$ cat config.mk
export PLATFORM = ihp-sg13g2
export DESIGN_NAME = chunked_adder
export DESIGN_NICKNAME = d
export VERILOG_FILES = /design/src/rtl/chunked_adder_pkg.sv /design/src/rtl/chunk_rca.sv /design/src/rtl/chunked_adder.sv
export SDC_FILE = /design/constraint.sdc
export NUM_CORES = 1
export LEC_CHECK = 0
export ABC_AREA = 0
export BUFFER_PORTS_ARGS = -buffer_cell sg13g2_buf_2
export CORE_MARGIN = 24
export CORE_UTILIZATION = 46
export DETAILED_ROUTE_END_ITERATION = 10
export HOLD_SLACK_MARGIN = 0.05
export PLACE_DENSITY_LB_ADDON = 0.25
export RECOVER_POWER = 50
export SYNTH_ARGS = -nofsm -noshare
export SYNTH_HDL_FRONTEND = slang
export SYNTH_SLANG_ARGS = --single-unit
$ cat constraint.sdc
create_clock -name clk -period 1.84 [get_ports clk]
set_clock_uncertainty 0.15 [all_clocks]
set_input_delay 0.092 -clock clk [delete_from_list [all_inputs] [get_ports clk]]
set_output_delay 0.092 -clock clk [all_outputs]
set_load 0.03 [all_outputs]
$ cat src/rtl/chunked_adder_pkg.sv
// Shared types and default sizing for the chunked (bit-serial-by-chunk) adder.
// Latency: n/a (declarations only).
// Backpressure: n/a (declarations only).
package chunked_adder_pkg;

    localparam int DEFAULT_WIDTH = 32;
    localparam int DEFAULT_CHUNK = 4;

    typedef enum logic [1:0] {
        IDLE = 2'd0,
        RUN  = 2'd1,
        DONE = 2'd2
    } state_t;

endpackage

$ cat src/rtl/chunk_rca.sv
// Purpose: W-bit combinational ripple-carry adder used for one chunk per clock.
// Latency: purely combinational, 0 cycles. Backpressure: none (no state).
// Ports: a, b, cin -> s (W-bit sum), cout (carry out of bit W-1), c_msb (carry into bit W-1).
module chunk_rca
    import chunked_adder_pkg::*;
#(
    parameter int W = DEFAULT_CHUNK
) (
    input  logic [W-1:0] a,
    input  logic [W-1:0] b,
    input  logic         cin,
    output logic [W-1:0] s,
    output logic         cout,
    output logic         c_msb
);

    logic [W:0] c;

    always_comb begin
        c    = '0;
        s    = '0;
        c[0] = cin;
        for (int i = 0; i < W; i++) begin
            s[i]   = a[i] ^ b[i] ^ c[i];
            c[i+1] = (a[i] & b[i]) | (c[i] & (a[i] ^ b[i]));
        end
    end

    assign cout  = c[W];
    // Carry into the top bit; XOR with cout gives signed overflow.
    assign c_msb = c[W-1];

endmodule

$ cat src/rtl/chunked_adder.sv
// Purpose: WIDTH-bit add/subtract computed CHUNK bits per cycle through one chunk_rca.
// Latency: N = WIDTH/CHUNK cycles from acceptance to out_valid; one result per N+2 cycles at best.
// Backpressure: in_ready only in IDLE; result held in DONE until out_valid & out_ready.
// Ports: clk, rst_n (sync, active-low); in_valid/in_ready + a, b, cin, sub command;
//        out_valid/out_ready + s, cout result; ovf only when CHUNKED_ADDER_OVF_EN is defined.
module chunked_adder
    import chunked_adder_pkg::*;
#(
    parameter int WIDTH = DEFAULT_WIDTH,
    parameter int CHUNK = DEFAULT_CHUNK
) (
    input  logic             clk,
    input  logic             rst_n,
    input  logic             in_valid,
    output logic             in_ready,
    input  logic [WIDTH-1:0] a,
    input  logic [WIDTH-1:0] b,
    input  logic             cin,
    input  logic             sub,
    output logic             out_valid,
    input  logic             out_ready,
    output logic [WIDTH-1:0] s,
`ifdef CHUNKED_ADDER_OVF_EN
    output logic             ovf,
`endif
    output logic             cout
);

    // Divisor guarded so an illegal CHUNK of 0 does not itself break the check.
    localparam bit CFG_OK = (CHUNK > 0) && (WIDTH > 0) &&
                            ((WIDTH % ((CHUNK > 0) ? CHUNK : 1)) == 0);

    if (!CFG_OK) begin : g_bad_cfg
        $error("chunked_adder: WIDTH (%0d) must be a non-zero multiple of CHUNK (%0d)", WIDTH, CHUNK);
    end

    localparam int N    = (CFG_OK) ? (WIDTH / CHUNK) : 1;
    localparam int IDXW = (N > 1) ? $clog2(N) : 1;
    localparam logic [IDXW-1:0] LAST_IDX = IDXW'(N - 1);

    state_t            state_q, state_d;
    logic [IDXW-1:0]   idx_q,   idx_d;
    logic [WIDTH-1:0]  a_q,     a_d;
    logic [WIDTH-1:0]  b_q,     b_d;     // already inverted in sub mode
    logic              carry_q, carry_d;
    logic [WIDTH-1:0]  s_q,     s_d;
    logic              cout_q,  cout_d;
`ifdef CHUNKED_ADDER_OVF_EN
    logic              ovf_q,   ovf_d;
`endif

    logic [CHUNK-1:0]  rca_a, rca_b, rca_s;
    logic              rca_cout;
`ifdef CHUNKED_ADDER_OVF_EN
    logic              rca_c_msb;
`else
    logic              unused_rca_c_msb;
`endif

    assign rca_a = a_q[int'(idx_q) * CHUNK +: CHUNK];
    assign rca_b = b_q[int'(idx_q) * CHUNK +: CHUNK];

    chunk_rca #(
        .W (CHUNK)
    ) u_rca (
        .a     (rca_a),
        .b     (rca_b),
        .cin   (carry_q),
        .s     (rca_s),
        .cout  (rca_cout),
`ifdef CHUNKED_ADDER_OVF_EN
        .c_msb (rca_c_msb)
`else
        .c_msb (unused_rca_c_msb)
`endif
    );

    always_comb begin
        state_d = state_q;
        idx_d   = idx_q;
        a_d     = a_q;
        b_d     = b_q;
        carry_d = carry_q;
        s_d     = s_q;
        cout_d  = cout_q;
`ifdef CHUNKED_ADDER_OVF_EN
        ovf_d   = ovf_q;
`endif
        case (state_q)
            IDLE: begin
                if (in_valid) begin
                    a_d     = a;
                    // Subtraction as A + ~B + 1; cin is irrelevant here.
                    b_d     = sub ? ~b : b;
                    carry_d = sub ? 1'b1 : cin;
                    idx_d   = '0;
                    state_d = RUN;
                end
            end
            RUN: begin
                s_d[int'(idx_q) * CHUNK +: CHUNK] = rca_s;
                carry_d = rca_cout;
                idx_d   = idx_q + 1'b1;
                if (idx_q == LAST_IDX) begin
                    idx_d   = '0;
                    cout_d  = rca_cout;
`ifdef CHUNKED_ADDER_OVF_EN
                    ovf_d   = rca_c_msb ^ rca_cout;
`endif
                    state_d = DONE;
                end
            end
            DONE: begin
                if (out_ready) begin
                    state_d = IDLE;
                end
            end
            default: begin
                state_d = IDLE;
            end
        endcase
    end

    always_ff @(posedge clk) begin
        if (!rst_n) begin
            state_q <= IDLE;
            idx_q   <= '0;
            a_q     <= '0;
            b_q     <= '0;
            carry_q <= 1'b0;
            s_q     <= '0;
            cout_q  <= 1'b0;
`ifdef CHUNKED_ADDER_OVF_EN
            ovf_q   <= 1'b0;
`endif
        end else begin
            state_q <= state_d;
            idx_q   <= idx_d;
            a_q     <= a_d;
            b_q     <= b_d;
            carry_q <= carry_d;
            s_q     <= s_d;
            cout_q  <= cout_d;
`ifdef CHUNKED_ADDER_OVF_EN
            ovf_q   <= ovf_d;
`endif
        end
    end

    assign in_ready  = (state_q == IDLE);
    assign out_valid = (state_q == DONE);
    assign s         = s_q;
    assign cout      = cout_q;
`ifdef CHUNKED_ADDER_OVF_EN
    assign ovf       = ovf_q;
`endif

endmodule

==> results.md, run 1 <==
- Row cnt: 39
- Placeable core area: 22,300 um2
- Flop-to-flop setup slack: slightly below 0.06 ns
- CTS Buf Count: 17
- Hold/Removal Path Class: in2reg
- Crit Path Max Fanout: 6
- Longest Clk Path Bufs: 2
- FMAX: ~0.56 GHz
- Register area: a little over 5000 um2
- Hold slack: around 0.055 ns
- Outcome: complete, but fails checks
- Root buf cell: buf_8
- Final setup vio count: 0
- Area of the multi-input gates: between 4000 and 5000 um2
- Slowest-stage cell, CP: a221oi_1
- Ratio of cells with drive above 1 in the final layout: 11.7%
- Grt total ovfl: 0
- CTS tree: done
- Skew-Pair Late Insertion Delay: approximately 0.30 ns
- P&R area growth vs syn: 37.2%
- Buffers & Inverters on Critical Path: 4
- Die Height: around 200 um
- CP startpoint kind: flop
- Crit-path max cell delay: approximately 0.22 ns
- Signal arrival time at the worst endpoint: approximately 1.8 ns
- WL final: roughly 24,000 um
- Final nets: roughly 1,100
- WL Metal2: around 13,000 um
- Die Width: approximately 200 um
- Max-fanout violation count: 1
- Highest metal used: Metal5
- DRC errors left: 0
- Number of antenna repair diodes: 0
- First-pass GRT wire length: roughly 38,000 um
- Nature of the critical path endpoint: flop
- Flops & latches, synth: 103
- Die area: between 30,000 and 40,000 um2
- Failing checks: max-fanout violations
- H-tree lvl count: 4
- Largest net degree at the start of global routing: 17
- Initial Util: a little under half
- Count of cell types in the netlist: 32
- Synthesized area: approximately 11,000 um2
- Gp weighted congestion: roughly 0.57
- Vias in the first global route: 5,700
- N_taps: 0
- Routed WL per cell: around 24 um
- Metal4 wire len: between 1000 and 1500 um
- Filler instances: 1,125
- Worst-Margin Slew: approximately 0.24 ns
- Initial antenna violation count: 0
- Routed vias/inst: around 5.6
- Unrepaired setup endpoints after global routing: true
- Fin crit share: 96.8%
- Setup TNS: 0 ns
- GRT Total Usage: about 8.4%
- Post-Place Cells: roughly 900
- Sequential share of the synthesized area: a little under half
- Initial DRC count: between 400 and 500
- Fin cells: roughly 1,000
- Worst slew margin: around 90%
- CP Cell Sequence: buf_8 > mux2_1 > o21ai_1 > a221oi_1 > buf_1 > a21oi_1 > a221oi_1 > buf_8 > buf_2 > or4_1 > nand4_1
- Routed via count: approximately 5,600
- Pins Over Slew Limit: 0
- Average size of a mapped cell: 16.0 um2
- Post-Synthesis Cells: between 600 and 700
- Hpwl dp: between 15,000 and 20,000 um
- Worst-path clk slew: roughly 0.03 ns
- PortBufs: about 100
- Clock sink count: 103
- Max-Cap Viols: 0
- Hold violation total from the final report: 0
- Yosys warnings: 1
- WL Metal3: around 10,000 um
- Worst path required time: ~1.8 ns
- P per Cell Area: just over 400 nW/um2
- Crit path kind: reg2reg
- Initial DRT Pass Iterations: 5
- Worst VDD drop: approximately 0.022 V
- P_leak: slightly below 0.6 uW
- Delay-heaviest family, CP: compound AO/OA/AOI/OAI gates
- IO Count: between 100 and 150
- Final ANT Viol Nets: 0
- Min Tclk post-route: between 1.5 and 2 ns
-- per-stage QoR --
step	setup slack, ns	power, uW	area [um2]	util (%)
finish	0.0589	5860	14400	64.8
global route	-0.0778	6040	14400	64.8
CTS	0.00709	5860	14400	64.6
detailed placement	0.0208	3770	12400	55.8
global placement	0.0721	3750	12400	55.8
floorplan	0.0765	3570	11300	-
-- worst paths after layout --
check | from | endpoint | depth (start not counted)
setup / recovery | idx_q[1] | s[18] | 11
hold / removal | in_valid | b_q[28] | 4
setup reg to reg | idx_q[1] | s[18] | 11
hold reg to reg | s[5] | s[5] | 2
-- worst min-delay path, cell delays in order --
cell and delay [ns]:
buf_2 0.06, nand2_1 0.13, a21oi_1 0.10, nor2_1 0.05
-- cells in the final DEF (no fill, tap or decap), types with 6 or more instances in the layout --
cell           synthesis  final
mux2_1                10      7
nor3_1                 6      6
nand2b_1               8      8
nand3_1               86     86
a21oi_1               82     81
buf_1                 50    113
xnor2_1               35     35
or4_1                  7      7
buf_16                 1     16
o21ai_1               34     34
inv_1                  7     15
tiehi                  1    103
dlygate4sd3_1          0     70
buf_8                  2      8
buf_2                  7     80
dfrbpq_1             103    101
nor2_1                94     94
or2_1                  7      7
mux4_1                12     12
nand2_1               57     57
nand4_1               15     15
-- repair_timing --
item	CTS	global route
endpoints found under the hold margin	74	0
setup buffers	0	4
gates resized for setup	0	22
hold buffers	70	0
setup endpoints to repair	0	33
-- logic make-up after synthesis --
| logic type | share of synthesized area (%) |
|---|---|
| and+or+nand+nor | 24.2 |
| muxes | 6.07 |
| AOI/OAI and AO/OA | 11.1 |
| buffers and inverters | 5.71 |
| xor gates and xnor gates | 4.96 |
| DFF | 47.9 |
| other | 0.0690 |
-- state kept, by name, summed over array words and instances (netlist names) --
name / cells
s: 32
idx_q: 3
carry_q: 1
state_q: 2
a_q: 32
cout: 1
b_q: 32
-- power by group --
group	switching, uW	total (uW)	internal, uW
logic	348	676	328
registers	41.1	3200	3160
clock network	667	1980	1320
-- synthesized netlist by cell type --
master	number	area (um2)
a21o_1	3	38.1
a21oi_1	82	744
a221oi_1	3	43.5
a22oi_1	3	32.5
and2_1	5	45.4
and3_1	2	25.4
and4_1	1	14.5
buf_1	50	363
buf_16	1	45.4
buf_2	7	63.5
buf_4	3	43.5
buf_8	2	47.2
dfrbpq_1	103	5050
inv_1	7	38.1
mux2_1	10	181
mux4_1	12	457
nand2_1	57	414
nand2b_1	8	72.6
nand3_1	86	780
nand3b_1	3	38.1
nand4_1	15	163
nor2_1	94	682
nor2b_1	3	27.2
nor3_1	6	54.4
nor4_1	1	10.9
o21ai_1	34	308
or2_1	7	63.5
or3_1	4	50.8
or4_1	7	102
tiehi	1	7.26
xnor2_1	35	508
xor2_1	1	14.5
-- final cells by class --
cell class	count	share of cell area, %
Clock buffer	17	5.19
Multi-Input combinational cell	482	33.8
Clock inverter	9	0.339
Timing Repair Buffer	275	20.3
Inverter	7	0.276
Tie cell	103	5.18
Sequential cell	103	35.0
-- per-layer routing --
metal / GRT usage, % / vias to the layer above
Metal1: - / 2934
Metal5: 0 / -
Metal2: 21.9 / 2453
Metal3: 12.5 / 218
Metal4: 0.169 / 4
(Power assumes the default switching activity.)
==> inputs of run 2 (changes only) <==
Settings changed: CORE_UTILIZATION 46 to 45, RECOVER_POWER 50 to not set, REMOVE_ABC_BUFFERS set to 1.
==> run 2 against run 1 <==
Net effect:
- global-route usage shrank 0.26 points
- first-iteration DRC count decreased by 36%
- critical path type unchanged
- cell count grew 0.50%
- register-to-register slack improved by 0.03 ns
- the run still ends with max-fanout violations unresolved
- fmax increased by 1.5%
- worst hold slack improved by 0.029 ns
- clock power about the same
==> results.md, run 2 (synthesis results as in run 1) <==
- Outcome: complete, but fails checks
- Failing checks: max-fanout violations
- CP Cell Sequence: buf_8 > mux2_1 > o21ai_1 > a21oi_2 > nand3_1 > a221oi_1 > buf_2 > buf_1 > or4_1 > nand4_1
- Row cnt: 39 (unchanged)
- Die Width: 201 um (+0.84%)
- Switching pwr: 1060 uW (+0.25%)
- Hold/Removal Path Class: in2reg
- P per Cell Area: 402 nW/um2 (-0.92%)
- Cell internal pwr: 4810 uW (+0.20%)
- Post-DP Area: 12,400 um2 (-0.52%)
- Crit Path Max Fanout: 7 (+1)
- Initial DRT Pass Iterations: 4 (-1)
- PortBufs: 104 (unchanged)
- Worst-Margin Slew: 0.242 ns (+0.00329 ns)
- Sw frac: 18.0% (about the same)
- Die area: 40,400 um2 (+1.7%)
- Delay-heaviest family, CP: compound AO/OA/AOI/OAI gates
- Clock sink count: 103 (unchanged)
- CTS tree: done
- DRC errors left: 0 (unchanged)
- Clock power share: 33.8% (about the same)
- WL final: 24,200 um (-0.59%)
- GRT Total Usage: 8.12% (-0.26 points)
- Routed WL per cell: 24.2 um (-1.1%)
- Fin crit share: 95.4% (-1.4 points)
- Worst VDD drop: 0.0407 V (+81%)
- Min Tclk post-route: 1.76 ns (-0.0257 ns)
- N_taps: 0 (unchanged)
- CTS Buf Count: 17 (unchanged)
- Final ANT Viol Nets: 0 (unchanged)
- Crit path kind: reg2reg
- Max-fanout violation count: 1 (unchanged)
- P_leak: 0.595 uW (+1.4%)
- Routed via count: 5,567 (-0.75%)
- Pre-CTS WS: -0.0242 ns (-0.0450 ns)
- Longest Clk Path Bufs: 2 (unchanged)
- Max-Cap Viols: 0 (unchanged)
- Commonest non-fill, non-tap cell in the layout: buf_2
- Skew-Pair Late Insertion Delay: 0.29 ns (about the same)
- Ratio of cells with drive above 1 in the final layout: 15.7% (+3.9 points)
- Filler instances: 1,120 (-0.44%)
- Area of the multi-input gates: 4890 um2 (+0.15%)
- Hold slack: 0.0838 ns (+0.0285 ns)
- Pins Over Slew Limit: 0 (unchanged)
- Hpwl dp: 18,300 um (-3.2%)
- Vias in the first global route: 5,692 (-0.14%)
- H-tree lvl count: 4 (unchanged)
- FF-to-FF path depth: 10 (-1)
- Final non-filler cell area: 14,600 um2 (+1.1%)
- Initial Util: 46.8% (-0.45 points)
- Crit-path max cell delay: 0.22 ns (about the same)
- IO Count: 105 (unchanged)
- Die Height: 201 um (+0.84%)
- CP startpoint kind: flop
- RR Endpoint: s[18]
- Tot Pwr: 5870 uW (+0.21%)
- Largest net degree at the start of global routing: 17 (unchanged)
- Flop-to-flop setup slack: 0.08 ns (+0.03 ns)
- P&R area growth vs syn: 38.8%
- Unrepaired setup endpoints after global routing: true
- Worst slew margin: 90.4% (-0.13 points)
- Nature of the critical path endpoint: flop
- Final setup vio count: 0 (unchanged)
- Slowest-stage cell, CP: dfrbpq_2
- Stages on worst setup path: 10 (-1)
- Register area: 5050 um2 (about the same)
- Most frequent cells in the layout: buf_2 (120), tiehi (103), dfrbpq_1 (100)
- Initial antenna violation count: 0 (unchanged)
- Hold violation total from the final report: 0 (unchanged)
- Combinational share of power: 11.8% (+0.3 points)
- Number of antenna repair diodes: 0 (unchanged)
- Final nets: 1,064 (+0.47%)
- Signal arrival time at the worst endpoint: 1.77 ns (about the same)
- FMAX: 0.570 GHz (+1.5%)
- First-pass GRT wire length: 37,800 um (-1.6%)
- Hold Path Depth: 6 (+2)
- Worst path required time: 1.85 ns (about the same)
- Worst Hold End: b_q[5]
- Gp weighted congestion: 0.525 (-7.1%)
- Seq pwr share: 54.4% (-0.2 points)
- Root buf cell: buf_8
- Initial DRC count: 281 (-36%)
- Hold_sp: sub
- Setup ws final: 0.0846 ns (+0.0257 ns)
- Routed vias/inst: 5.56 (-1.2%)
- Buffers & Inverters on Critical Path: 3 (-1)
- RR Startpoint: idx_q[1]
- Grt total ovfl: 0 (unchanged)
- Worst-path clk slew: 0.03 ns (about the same)
- Placeable core area: 22,500 um2 (+0.95%)
[run 2: cell types whose count changed in the layout (fill, tap and decap cells not counted)]
cell,previous run,this run
buf_1,113,69
buf_2,80,120
dlygate4sd3_1,70,80
buf_8,8,4
buf_4,5,8
a21oi_1,81,79
a21oi_2,1,3
mux2_1,7,9
mux2_2,3,1
dfrbpq_1,101,100
dfrbpq_2,2,3
[run 2: how the worst max path moves through the flow]
stage	start	to	slack (ns)
2_1_floorplan	state_q[0]	b_q[0]	-1.49
3_3_place_gp	idx_q[2]	s[2]	0.02
3_5_place_dp	idx_q[1]	s[2]	-0.02
4_1_cts	idx_q[1]	s[10]	0.007
5_1_grt	idx_q[1]	s[18]	-0.02
6_report	idx_q[1]	s[18]	0.08
[run 2: metal layers]
| metal | vias up | wire (um) | global-route usage, % |
|---|---|---|---|
| Metal1 | 2938 | - | - |
| Metal2 | 2458 | 13300 | 21.5 |
| Metal3 | 169 | 9780 | 11.6 |
| Metal4 | 2 | 1080 | 0.488 |
| Metal5 | - | 2 | 0 |
[run 2: what timing repair did]
action | 4_1_cts | 5_1_grt
setup endpoints to repair | 14 | 41
gates resized for setup | 4 | 19
pin swaps | 2 | 8
hold endpoints to repair | 81 | 0
setup buffers | 1 | 5
hold buffers | 80 | 0
[run 2: layout make-up]
type,count,area share [%]
clock buffer,17,5.13
tie,103,5.12
multi-input combinational,482,33.5
clock inverter,9,0.335
timing repair buffer,280,21.1
sequential,103,34.6
inverter,7,0.273
[run 2: power by group through the flow]
stage	Sequential, uW	Combinational, uW	Clock, uW
detailed placement	3220	551	0
floorplan	3220	311	0
CTS	3190	665	2020
finish	3190	694	1980
global route	3200	761	2090
global placement	3220	537	0
[run 2: through the flow]
stage / utilization [%] / std cells / TNS, ns
floorplan: - / 695 / -106.36
global placement: 55.0 / 889 / 0
detailed placement: 55.0 / 889 / -0.0709
CTS: 64.5 / 996 / 0
global route: 64.9 / 1001 / -0.0533
finish: 64.9 / 1001 / 0
[run 2: tightest hold or removal path, delay by kind of cell]
family | cells | cell delay [ns]
simple gates | 2 | 0.06
compound gates | 1 | 0.04
buf+inv | 2 | 0.22
xor+xnor | 1 | 0.08
==> inputs of run 3 (changes only) <==
Settings changed: CORE_ASPECT_RATIO set to 1.5, CORE_UTILIZATION 45 to 52, CTS_CLUSTER_SIZE set to 4.
==> run 3 against run 2 <==
Net effect:
- the flow still finishes with violations (max-fanout violations)
- clock-buffer cell count did not move
- core utilization rose by 8.1 points
- worst setup slack improved by 0.019 ns
- combinational power fell by 2%
- non-clock buffer count fell by 10
- largest cell class unchanged
- largest power group unchanged
- register-to-register slack improved by 0.02 ns
- power fell by 0.39%
- design area fell by 1.2%
==> results.md, run 3 (synthesis results as in run 1) <==
- H-tree lvl count: 4 (unchanged)
- Final setup vio count: 0 (unchanged)
- Filler instances: 861 (-23%)
- Max-fanout violation count: 1 (unchanged)
- Nature of the critical path endpoint: flop
- FF-to-FF path depth: 8 (-2)
- Die Width: 164 um (-18%)
- Worst path required time: 1.87 ns (+0.02 ns)
- N_taps: 0 (unchanged)
- Longest Clk Path Bufs: 2 (unchanged)
- P per Cell Area: 405 nW/um2 (+0.87%)
- Worst slew margin: 89.1% (-1.2 points)
- Hold Path Depth: 6 (unchanged)
- Routed via count: 5,686 (+2.1%)
- Failing checks: max-fanout violations
- Crit path kind: reg2reg
- GRT Total Usage: 9.22% (+1.1 points)
- Hpwl dp: 18,500 um (+0.75%)
- Ratio of cells with drive above 1 in the final layout: 15.0% (-0.65 points)
- Final nets: 1,054 (-0.94%)
- Hold/Removal Path Class: in2reg
- Initial DRC count: 295 (+5.0%)
- Most frequent cells in the layout: buf_2 (116), tiehi (103), dfrbpq_1 (102)
- Root buf cell: buf_8
- First-pass GRT wire length: 38,200 um (+1.3%)
- Hold slack: 0.109 ns (+0.0253 ns)
- Final ANT Viol Nets: 0 (unchanged)
- DRC errors left: 0 (unchanged)
- Hold violation total from the final report: 0 (unchanged)
- CP startpoint kind: flop
- Gp weighted congestion: 0.518 (-1.4%)
- Commonest non-fill, non-tap cell in the layout: buf_2
- CTS Buf Count: 17 (unchanged)
- Worst-path clk slew: 0.03 ns (about the same)
- Outcome: complete, but fails checks
- Initial antenna violation count: 0 (unchanged)
- Tot Pwr: 5850 uW (-0.39%)
- P&R area growth vs syn: 37.1%
- Fin util: 73.0% (+8.1 points)
- Vias in the first global route: 5,767 (+1.3%)
- CTS tree: done
- Die area: 36,500 um2 (-9.6%)
- Fin crit share: 94.4% (-1.0 points)
- Routed vias/inst: 5.74 (+3.2%)
- IO Count: 105 (unchanged)
- Initial DRT Pass Iterations: 5 (+1)
- Crit Path Max Fanout: 8 (+1)
- Worst VDD drop: 0.0118 V (-71%)
- Register area: 5050 um2 (about the same)
- Row cnt: 45 (+15%)
- Setup TNS: 0 ns (unchanged)
- Largest net degree at the start of global routing: 17 (unchanged)
- Area of the multi-input gates: 4890 um2 (about the same)
- FMAX: 0.576 GHz (+1.1%)
- Worst-Margin Slew: 0.272 ns (+0.0306 ns)
- Clock sink count: 103 (unchanged)
- Min Tclk post-route: 1.74 ns (-0.0188 ns)
- Number of antenna repair diodes: 0 (unchanged)
- WL final: 24,300 um (+0.45%)
- Grt total ovfl: 0 (unchanged)
- Placeable core area: 19,800 um2 (-12%)
- Max-Cap Viols: 0 (unchanged)
- Unrepaired setup endpoints after global routing: true
- PortBufs: 104 (unchanged)
- P_leak: 0.443 uW (-26%)
- Initial Util: 53.3% (+6.5 points)
- Signal arrival time at the worst endpoint: 1.77 ns (about the same)
- Die Height: 222 um (+11%)
- Pins Over Slew Limit: 0 (unchanged)
- Routed WL per cell: 24.5 um (+1.5%)
- Skew-Pair Late Insertion Delay: 0.30 ns (about the same)
[run 3: cell count changes in the layout (fill, tap and decap cells not counted), sizes merged]
cell	change
buf	-3
dlygate4sd3	-7
[run 3: path summary, 6_finish.rpt]
check / from / endpoint / slack (ns)
setup reg to reg: idx_q[1] / s[22] / 0.10
setup / recovery: idx_q[1] / s[22] / 0.10
hold reg to reg: s[5] / s[5] / 0.14
hold / removal: cin / carry_q / 0.11
[run 3: what timing repair did]
item,CTS,global route
hold buffers,73,0
endpoints found under the setup margin,16,34
gates resized for setup,3,17
pin swaps,1,6
setup buffers,1,1
hold endpoints to repair,77,0
[run 3: final cells by class]
| class | count | area share, % |
|---|---|---|
| Sequential cell | 103 | 35.0 |
| Multi-Input combinational cell | 482 | 33.9 |
| Timing Repair Buffer | 270 | 20.1 |
| Clock buffer | 17 | 5.19 |
| Tie cell | 103 | 5.18 |
| Clock inverter | 9 | 0.340 |
| Inverter | 7 | 0.277 |
[run 3: layer usage]
layer,routed length (um),GRT usage [%],vias to the layer above,part of all wire [%]
Metal3,9270,12.2,180,38
Metal2,13700,25.6,2580,57
Metal1,-,-,2924,-
Metal5,1,0,-,0.0041
Metal4,1300,0.658,2,5.3
[run 3: worst max-delay path, stage by stage (launching register included)]
cell and delay [ns]:
dfrbpq_2 0.22, buf_4 0.15, mux4_1 0.24, mux2_2 0.19
and2_1 0.11, buf_1 0.16, buf_2 0.16, or4_1 0.20
nand4_1 0.04
[run 3: power by group]
| group | internal, uW | switching (uW) |
|---|---|---|
| clock | 1320 | 658 |
| sequential | 3150 | 39.6 |
| combinational | 322 | 355 |
[run 3: per-stage QoR]
stage               std cells  area, um2  setup WS [ns]
finish                    991      14400          0.103
global route              991      14400        -0.0170
CTS                       990      14400        0.00384
detailed placement        890      12400        -0.0498
global placement          890      12400         0.0211
floorplan                 695      10700          -1.49
